==> src/rtl/jtag_cmd_fifo.sv <==
// rtl/jtag_cmd_fifo.sv - first-word-fall-through FIFO for vJTAG command words
// NIL/zero opcodes are dropped at the input; refused pushes are counted.
module jtag_cmd_fifo #(
    parameter int             DEPTH  = 8,
    parameter int             OPW    = 4,
    parameter int             DATAW  = 32,
    parameter logic [OPW-1:0] NIL_OP = {OPW{1'b1}}
) (
    input  logic                     clk,
    input  logic                     areset,
    input  logic                     flush,
    input  logic                     push_valid,
    input  logic [OPW-1:0]           push_opcode,
    input  logic [DATAW-1:0]         push_data,
    output logic                     push_ready,
    output logic                     pop_valid,
    input  logic                     pop_ready,
    output logic [OPW-1:0]           pop_opcode,
    output logic [DATAW-1:0]         pop_data,
    output logic [$clog2(DEPTH):0]   count,
    output logic                     overflow,
    output logic [7:0]               overflow_count,
    output logic [31:0]              accepted_count
);

    localparam int             AW       = $clog2(DEPTH);
    localparam int             CW       = AW + 1;
    localparam int             WW       = OPW + DATAW;
    localparam logic [CW-1:0]  FULL_CNT = CW'(DEPTH);

    logic [WW-1:0] mem_q [DEPTH];

    logic [AW-1:0] rd_ptr_q, rd_ptr_d;
    logic [AW-1:0] wr_ptr_q, wr_ptr_d;
    logic [CW-1:0] count_q, count_d;
    logic          overflow_q, overflow_d;
    logic [7:0]    ovf_cnt_q, ovf_cnt_d;
    logic [31:0]   acc_cnt_q, acc_cnt_d;

    logic          op_ok;
    logic          push_fire;
    logic          pop_fire;
    logic          refused;
    logic          mem_we;
    logic [WW-1:0] head_word;

    always_comb begin
        op_ok      = (push_opcode != NIL_OP) && (push_opcode != '0);
        push_ready = (count_q < FULL_CNT);
        pop_valid  = (count_q != '0);
        push_fire  = push_valid & push_ready & op_ok;
        pop_fire   = pop_valid & pop_ready;
        refused    = push_valid & ~push_ready & op_ok;
        mem_we     = push_fire & ~flush;
        head_word  = mem_q[rd_ptr_q];
    end

    always_comb begin
        rd_ptr_d   = rd_ptr_q;
        wr_ptr_d   = wr_ptr_q;
        count_d    = count_q;
        overflow_d = overflow_q;
        ovf_cnt_d  = ovf_cnt_q;
        acc_cnt_d  = acc_cnt_q;
        if (flush) begin
            rd_ptr_d   = '0;
            wr_ptr_d   = '0;
            count_d    = '0;
            overflow_d = 1'b0;
            ovf_cnt_d  = '0;
            acc_cnt_d  = '0;
        end else begin
            if (push_fire) begin
                wr_ptr_d  = wr_ptr_q + 1'b1;
                acc_cnt_d = acc_cnt_q + 32'd1;
            end
            if (pop_fire) begin
                rd_ptr_d = rd_ptr_q + 1'b1;
            end
            case ({push_fire, pop_fire})
                2'b10:   count_d = count_q + 1'b1;
                2'b01:   count_d = count_q - 1'b1;
                default: count_d = count_q;
            endcase
            if (refused) begin
                overflow_d = 1'b1;
                if (ovf_cnt_q != 8'hFF) begin
                    ovf_cnt_d = ovf_cnt_q + 8'd1;
                end
            end
        end
    end

    always_ff @(posedge clk or posedge areset) begin
        if (areset) begin
            rd_ptr_q   <= '0;
            wr_ptr_q   <= '0;
            count_q    <= '0;
            overflow_q <= 1'b0;
            ovf_cnt_q  <= '0;
            acc_cnt_q  <= '0;
        end else begin
            rd_ptr_q   <= rd_ptr_d;
            wr_ptr_q   <= wr_ptr_d;
            count_q    <= count_d;
            overflow_q <= overflow_d;
            ovf_cnt_q  <= ovf_cnt_d;
            acc_cnt_q  <= acc_cnt_d;
        end
    end

    // Storage is deliberately left out of reset; count gates its visibility.
    always_ff @(posedge clk) begin
        if (mem_we) begin
            mem_q[wr_ptr_q] <= {push_opcode, push_data};
        end
    end

    assign pop_opcode     = head_word[WW-1:DATAW];
    assign pop_data       = head_word[DATAW-1:0];
    assign count          = count_q;
    assign overflow       = overflow_q;
    assign overflow_count = ovf_cnt_q;
    assign accepted_count = acc_cnt_q;

endmodule

==> config.mk <==
export PLATFORM = ihp-sg13g2
export DESIGN_NAME = jtag_cmd_fifo
export DESIGN_NICKNAME = d
export VERILOG_FILES = /design/src/rtl/jtag_cmd_fifo.sv
export SDC_FILE = /design/constraint.sdc
export NUM_CORES = 1
export LEC_CHECK = 0
export BUFFER_PORTS_ARGS = -buffer_cell sg13g2_buf_2
export CAP_MARGIN = 5
export CORE_UTILIZATION = 55
export DETAILED_ROUTE_END_ITERATION = 8
export PLACE_DENSITY = 0.86
export SLEW_MARGIN = 20
export SYNTH_ARGS = -nofsm -noshare
export SYNTH_HDL_FRONTEND = slang
export SYNTH_SLANG_ARGS = --single-unit
==> constraint.sdc <==
create_clock -name clk -period 1.6 [get_ports clk]
set_input_delay 0.24 -clock clk [delete_from_list [all_inputs] [get_ports clk]]
set_output_delay 0.24 -clock clk [all_outputs]
set_load 0.005 [all_outputs]
==> summary.md, run 1 <==
| Metric | Value |
|---|---|
| Status | complete, no violations |
| Worst Path Max Fanout | 7 |
| Fill count | between 2000 and 2500 |
| Via count | 9299 |
| N_taps | 0 |
| Worst R2R Start | accepted_count[0]$_DFFE_PP0P_ |
| Critical path startpoint category | flip-flop |
| Via density | between 5 and 6 |
| Hold path start | pop_ready |
| Max-slew headroom | between 80% and 90% |
| Complex-gate fraction of the synthesized area | 0.821% |
| GR Overflow Total | 0 |
| Worst min path class | input port to flip-flop |
| Number of global-route vias before repair | approximately 10000 |
| CP Data Arrival Time | between 1 and 1.5 ns |
| Worst Setup SP | rd_ptr_q[2]$_DFFE_PP0P_ |
| Leakage power | 1360 nW |
| Port bufs | between 100 and 150 |
| DIE WIDTH | around 270 um |
| Pin count of the biggest net entering global routing | 9 |
| Synthesis-to-layout area growth | 19.9% |
| CTS tree | done |
| Peak VDD IR | around 7.3 mV |
| All-layer global routing usage | approximately 9.0% |
| H-Tree Level Count | 3 |
| Post-synthesis sequential area ratio | a little under three fifths |
| Post-DRT Antenna Nets | 0 |
| Die extent in y | 265 um |
| Yosys top cell by area | dfrbpq_1 |
| DRC Markers | 0 |
| Hold Vio Cnt, Final | 0 |
| Detailed Route Iter0 Violations | slightly below 400 |
| Share of cells above drive strength 1 | between 15 and 20% |
| Post-synthesis mux area share | around 30% |
| First-pass GRT wire length | between 70 and 80 mm |
| Simple-Gate Fraction of Synth Area | around 5% |
| Nets | ~1600 |
| Longest Clk Path Bufs | 3 |
| Largest family of logic cells by synthesized area | multiplexers |
| Avg Cell Area, Syn | 27.2 um2 |
| Cts hold-fix bufs | 0 |
| Max stage delay on crit path | about 0.23 ns |
| Final HPWL DP | approximately 35 mm |
| RSZ-0062 raised after global routing | no |
| Gate Count Post-Synth | 1075 |
| Warnings from Yosys | 1 |
| Drt pass-1 iters | 4 |
| Routed wire length | 48.3 mm |
| Post-route minimum period | roughly 1.5 ns |
| Worst setup EP type | primary output |
| CTS buffer count | 52 |
| Row count | 60 |
| Yosys reg bits | between 300 and 400 |
| WL per Instance | 30.9 um |
| CTS sink count | roughly 340 |
| Ant. Diodes | 0 |
| Crit path required time | ~1.4 ns |
| Clock Skew | ~0.01 ns |
| Max-fanout violation count | 0 |
| Leading post-synthesis cells by cell area | dfrbpq_1, mux2_1, mux4_1 |
| Final setup violation count | 0 |
| Synth top area share | ~57% |
| Fin Hold WS | around 0.11 ns |
| Core ar. | roughly 52000 um2 |
| Final worst path period share | a little over nine tenths |
| Clock transition at path regs | roughly 0.03 ns |
| Initial Util | 56.0% |
| Critical path class | flip-flop to primary output |
| Die area | 70400 um2 |
| CP Cell Sequence | buf_8, buf_4, mux4_1, mux2_2, buf_2 |
| Initial antenna violation count | 0 |
| Fmax | ~0.66 GHz |
| Synth unique cells | 37 |
| Max-slew violations | 0 |
| Clk Latency, worst-skew pair | 0.32 ns |
| Synthesized area | 29200 um2 |
| Final instance area | approximately 35000 um2 |
| Crit-path slowest cell | dfrbpq_2 |
| Post-synthesis xor/xnor area fraction | 1.54% |
| Cell area after placement | 32400 um2 |
| Clock Tree Root | buf_8 |
| Slew @ Worst Pin | 0.328 ns |
| MaxCap Viol Count | 0 |
| GP Congestion | ~0.5 |
| # IOs | between 100 and 150 |
| P per Cell Area | slightly below 700 nW/um2 |
==> placed cells by master (no fill, tap or decap), drive strengths merged <==
cell type and instances:
mux2 330, mux4 72, xnor2 11, and3 4, a221oi 1, nor3 12, nor2b 5, or3 8
nand2 12, nand2b 3, nand4 18, buf 315, tiehi 288, or4 2, dfrbpq 339, and4 3
o21ai 9, and2 7, a21oi 13, a21o 2, inv 14, xor2 20, nor4 8, nand3b 2
nor2 43, or2 1, nand3 20
==> where the power goes <==
group | internal (mW) | switching (mW)
registers | 13.1 | 0.474
logic | 2.19 | 1.25
clock network | 4.84 | 2.45
total | 20.1 | 4.18
==> stage by stage <==
stage | utilization (%) | setup TNS (ns) | power (mW) | std cells | setup WS (ns)
final | 67.1 | 0 | 24.3 | 1562 | 0.0842
after global routing | 67.1 | 0 | 25.1 | 1562 | 0.00356
after CTS | 66.9 | 0 | 24.4 | 1557 | 0.00193
after detailed placement | 62.2 | -0.629 | 17.1 | 1499 | -0.0355
after global placement | 62.2 | 0 | 17.0 | 1499 | 0.0156
after floorplan | - | 0 | 15.9 | 1362 | 0.101
==> cells by family after synthesis <==
group / count (synthesis)
other: 1
AOI/OAI and AO/OA: 25
xor gates and xnor gates: 31
muxes: 402
buffers and inverters: 129
DFF: 339
and+or+nand+nor: 148
==> cell type report <==
type | count | area [um2] | area share (%)
tie cells | 288 | 2090 | 5.97
clock buffers | 58 | 2430 | 6.96
flip-flops and latches | 339 | 16600 | 47.5
multi-input cells | 606 | 10900 | 31.1
repair buffers | 257 | 2900 | 8.29
inverters | 14 | 78.0 | 0.223
==> per-layer routing <==
metal	up-vias	wire (um)	track usage (%)
Metal2	4274	26900	22.5
Metal1	4928	-	-
Metal4	0	934	0.305
Metal3	97	20500	13.9
Metal5	-	0	0
==> worst max-delay path, delay by kind of cell (launching register included) <==
kind,cells,cell delay [ns]
buffers and inverters,3,0.33
flip-flops,1,0.23
multiplexers,2,0.39
==> Yosys cell counts (all sizes together) <==
master,n
nand3b,2
xnor2,11
nand2b,3
mux4,72
and2,7
buf,115
a21oi,13
or4,2
mux2,330
nor3,12
a221oi,1
and3,4
nor2b,5
o21ai,9
a21o,2
or2,1
and4,3
tiehi,1
nor2,43
or3,8
nand4,18
dfrbpq,339
inv,14
nand3,20
nand2,12
xor2,20
nor4,8
==> path summary, 6_finish.rpt <==
path / end / slack, ns / depth (start not counted)
min in group asynchronous: accepted_count[30]$_DFFE_PP0P_ / 0.26 / 2
worst max register to register: accepted_count[27]$_DFFE_PP0P_ / 0.19 / 7
worst max-delay path: pop_data[7] / 0.08 / 5
max in group asynchronous: accepted_count[23]$_DFFE_PP0P_ / 0.90 / 4
worst min register to register: overflow$_DFFE_PP0P_ / 0.29 / 2
worst min-delay path: count[3]$_DFFE_PP0P_ / 0.11 / 2
==> registers in the layout (all words and copies together), names as in the netlist <==
| name | flops |
|---|---|
| accepted_count | 32 |
| count | 4 |
| mem_q | 288 |
| overflow | 1 |
| overflow_count | 8 |
| rd_ptr_q | 3 |
| wr_ptr_q | 3 |
==> what timing repair did <==
| item | 4_1_cts | 5_1_grt |
|---|---|---|
| endpoints found under the hold margin | 0 | 0 |
| endpoints found under the setup margin | 34 | 28 |
| setup buffers | 0 | 5 |
| resized for setup | 7 | 13 |
Note: power is estimated with default switching activity, not from simulation.
==> inputs of run 2 (changes only) <==
==> constraint.sdc (replaced) <==
create_clock -name clk -period 1.6 [get_ports clk]
set_input_delay 0.16 -clock clk [delete_from_list [all_inputs] [get_ports clk]]
set_output_delay 0.16 -clock clk [all_outputs]
set_load 0.005 [all_outputs]
==> run 2 against run 1 <==
  * Die area unchanged
  * Worst setup slack worse by 0.0025 ns
  * Fmax decreased by 0.17%
  * Via count is 0.87% higher
  * Combinational power fell by 1%
  * Sequential power hardly changed
  * Routed wire length increased by 1.9%
  * Clock skew shrank 0.0014 ns
  * Sequential share of layout area up 0.42 points
  * Critical path type unchanged
  * Largest cell class unchanged
==> summary.md, run 2 (synthesized netlist as in run 1, its figures left out) <==
| Metric | Value |
|---|---|
| Status | complete, no violations (unchanged) |
| MaxCap Viol Count | 0 (unchanged) |
| GP Congestion | 0.494 (was 0.499) |
| Max FFs per register | 288 (unchanged) |
| Critical path class | flip-flop to primary output (unchanged) |
| First-pass GRT wire length | 75.6 mm (was 74.8 mm) |
| Worst min path class | input port to flip-flop (unchanged) |
| Max-fanout violation count | 0 (unchanged) |
| CP Cell Sequence | buf_2, buf_8, mux4_1, mux2_1, buf_2 (was buf_8, buf_4, mux4_1, mux2_2, buf_2) |
| Worst R2R Setup Slack | 0.11 ns (was 0.19 ns) |
| Top cell by count, worst path | buf_2 |
| H-Tree Level Count | 3 (unchanged) |
| Longest Clk Path Bufs | 3 (unchanged) |
| Slew @ Worst Pin | 0.390 ns (was 0.328 ns) |
| Port bufs | 123 (unchanged) |
| Max-slew violations | 0 (unchanged) |
| Critical path startpoint category | flip-flop (unchanged) |
| Via density | 5.99 (was 5.95) |
| Tot Pwr | 24.3 mW (about the same) |
| Synthesis-to-layout area growth | 18.8% (was 19.9%) |
| Buffers & Inverters on Critical Path | 3 (unchanged) |
| Fmax | 0.659 GHz (was 0.660 GHz) |
| Max stage delay on crit path | 0.28 ns (was 0.23 ns) |
| Hold Vio Cnt, Final | 0 (unchanged) |
| Worst Setup Slack, final | 0.0817 ns (was 0.0842 ns) |
| Clock Tree Root | buf_8 (unchanged) |
| Leading cell type in the layout, fill and taps excluded | dfrbpq_1 (unchanged) |
| Pin count of the biggest net entering global routing | 9 (unchanged) |
| WL per Instance | 31.4 um (was 30.9 um) |
| Ant. Diodes | 0 (unchanged) |
| Post-DRT Antenna Nets | 0 (unchanged) |
| Crit-path leading delay family | buffers and inverters (was multiplexers) |
| CP Data Arrival Time | 1.36 ns (was 1.28 ns) |
| Initial antenna violation count | 0 (unchanged) |
| Final HPWL DP | 36.3 mm (was 35.5 mm) |
| Clk Latency, worst-skew pair | 0.32 ns (about the same) |
| Nets | 1603 (was 1599) |
| Row count | 60 (unchanged) |
| Fill count | 2235 (was 2183) |
| Leakage power | 1360 nW (about the same) |
| Share of cells above drive strength 1 | 16.8% (was 17.9%) |
| Commonest cells after routing, fill and taps aside | dfrbpq_1, mux2_1, tiehi, buf_2 (was dfrbpq_1, mux2_1, tiehi, buf_2, mux4_1) |
| Via count | 9380 (was 9299) |
| Largest Register | mem_q (unchanged) |
| WL Metal4 | 787 um (was 934 um) |
| All-layer global routing usage | 9.09% (was 8.98%) |
| CTS tree | done (unchanged) |
| DIE WIDTH | 265 um (unchanged) |
| RSZ-0062 raised after global routing | yes (was no) |
| N_taps | 0 (unchanged) |
| Crit path required time | 1.44 ns (was 1.36 ns) |
| Max-slew headroom | 84.4% (was 86.9%) |
| Number of global-route vias before repair | 10400 (about the same) |
| Drt pass-1 iters | 4 (unchanged) |
| Final core occ | 66.5% (was 67.1%) |
| Post-route minimum period | 1.52 ns (about the same) |
| Final setup violation count | 0 (unchanged) |
| GR Overflow Total | 0 (unchanged) |
| Routed wl Metal3 | 20.8 mm (was 20.5 mm) |
| Worst Path Max Fanout | 8 (was 7) |
| CTS buffer count | 52 (unchanged) |
| Worst setup EP type | primary output (unchanged) |
| Dpl ws | -0.0341 ns (was -0.0355 ns) |
| Crit-path slowest cell | dfrbpq_2 (unchanged) |
| DRC Markers | 0 (unchanged) |
| Die extent in y | 265 um (unchanged) |
| Clock Skew | 0.00842 ns (was 0.00983 ns) |
| Die area | 70400 um2 (unchanged) |
| Clock transition at path regs | 0.03 ns (about the same) |
| Peak VDD IR | 6.88 mV (was 7.29 mV) |
| P per Cell Area | 701 nW/um2 (was 695 nW/um2) |
| Routed wire length | 49.2 mm (was 48.3 mm) |
| Initial Util | 56.0% (unchanged) |
| Core ar. | 52100 um2 (unchanged) |
| Metal2 wire length | 27.6 mm (was 26.9 mm) |
| CTS sink count | 339 (unchanged) |
| Detailed Route Iter0 Violations | 407 (was 392) |
| # IOs | 124 (unchanged) |
| Final worst path period share | 94.9% (was 94.7%) |
-- run 2: where the power goes --
part | total [mW] | switching (mW) | internal, mW
clock | 7.32 | 2.48 | 4.84
sequential | 13.6 | 0.488 | 13.1
combinational | 3.39 | 1.25 | 2.14
total | 24.3 | 4.22 | 20.1
-- run 2: worst register-to-register path, delay by kind of cell (launching register included) --
family                 cells  stage delay [ns]
buffers and inverters      3             0.49
flip-flops                 1             0.21
multiplexers               1             0.18
AND/OR/NAND/NOR            2             0.49
-- run 2: final timing paths --
check                                              from                             to  depth (start not counted)
min in group asynchronous                        areset  accepted_count[8]$_DFFE_PP0P_                          2
worst min register to register     overflow$_DFFE_PP0P_           overflow$_DFFE_PP0P_                          2
worst max-delay path            rd_ptr_q[0]$_DFFE_PP0P_                   pop_data[17]                          5
max in group asynchronous                        areset        rd_ptr_q[1]$_DFFE_PP0P_                          4
worst min-delay path                              flush        wr_ptr_q[2]$_DFFE_PP0P_                          2
worst max register to register     count[3]$_DFFE_PP0P_         mem_q[4][20]$_DFFE_PP_                          6
-- run 2: through the flow --
step | setup TNS (ns) | hold slack [ns] | cells | cell area (um2)
finish | 0 | 0.0321 | 1566 | 34700
global route | -0.0705 | 0.0101 | 1566 | 34700
CTS | 0 | 0.00992 | 1565 | 34600
detailed placement | -0.388 | 0.290 | 1506 | 32200
global placement | -0.121 | 0.287 | 1506 | 32200
floorplan | 0 | 0.247 | 1362 | 31300
-- run 2: area by class of cell --
class	instances	area (um2)	share of cell area, %
inverters	14	78.0	0.225
multi-input cells	606	10900	31.3
tie cells	288	2090	6.03
repair buffers	261	2600	7.49
flip-flops and latches	339	16600	47.9
clock buffers	58	2430	7.02
-- run 2: what timing repair did --
item | in CTS | in global routing
pin swaps | 0 | 1
endpoints found under the hold margin | 1 | 0
endpoints found under the setup margin | 30 | 27
hold buffers | 1 | 0
gates cloned | 0 | 0
gates resized for setup | 3 | 9
setup buffers | 0 | 1
-- run 2: metal layers --
| layer | share of wire [%] | GRT usage (%) | vias to the layer above |
|---|---|---|---|
| Metal3 | 42 | 14.0 | 108 |
| Metal2 | 56 | 23.1 | 4337 |
| Metal5 | 0 | 0 | - |
| Metal4 | 1.6 | 0.171 | 0 |
| Metal1 | - | - | 4935 |
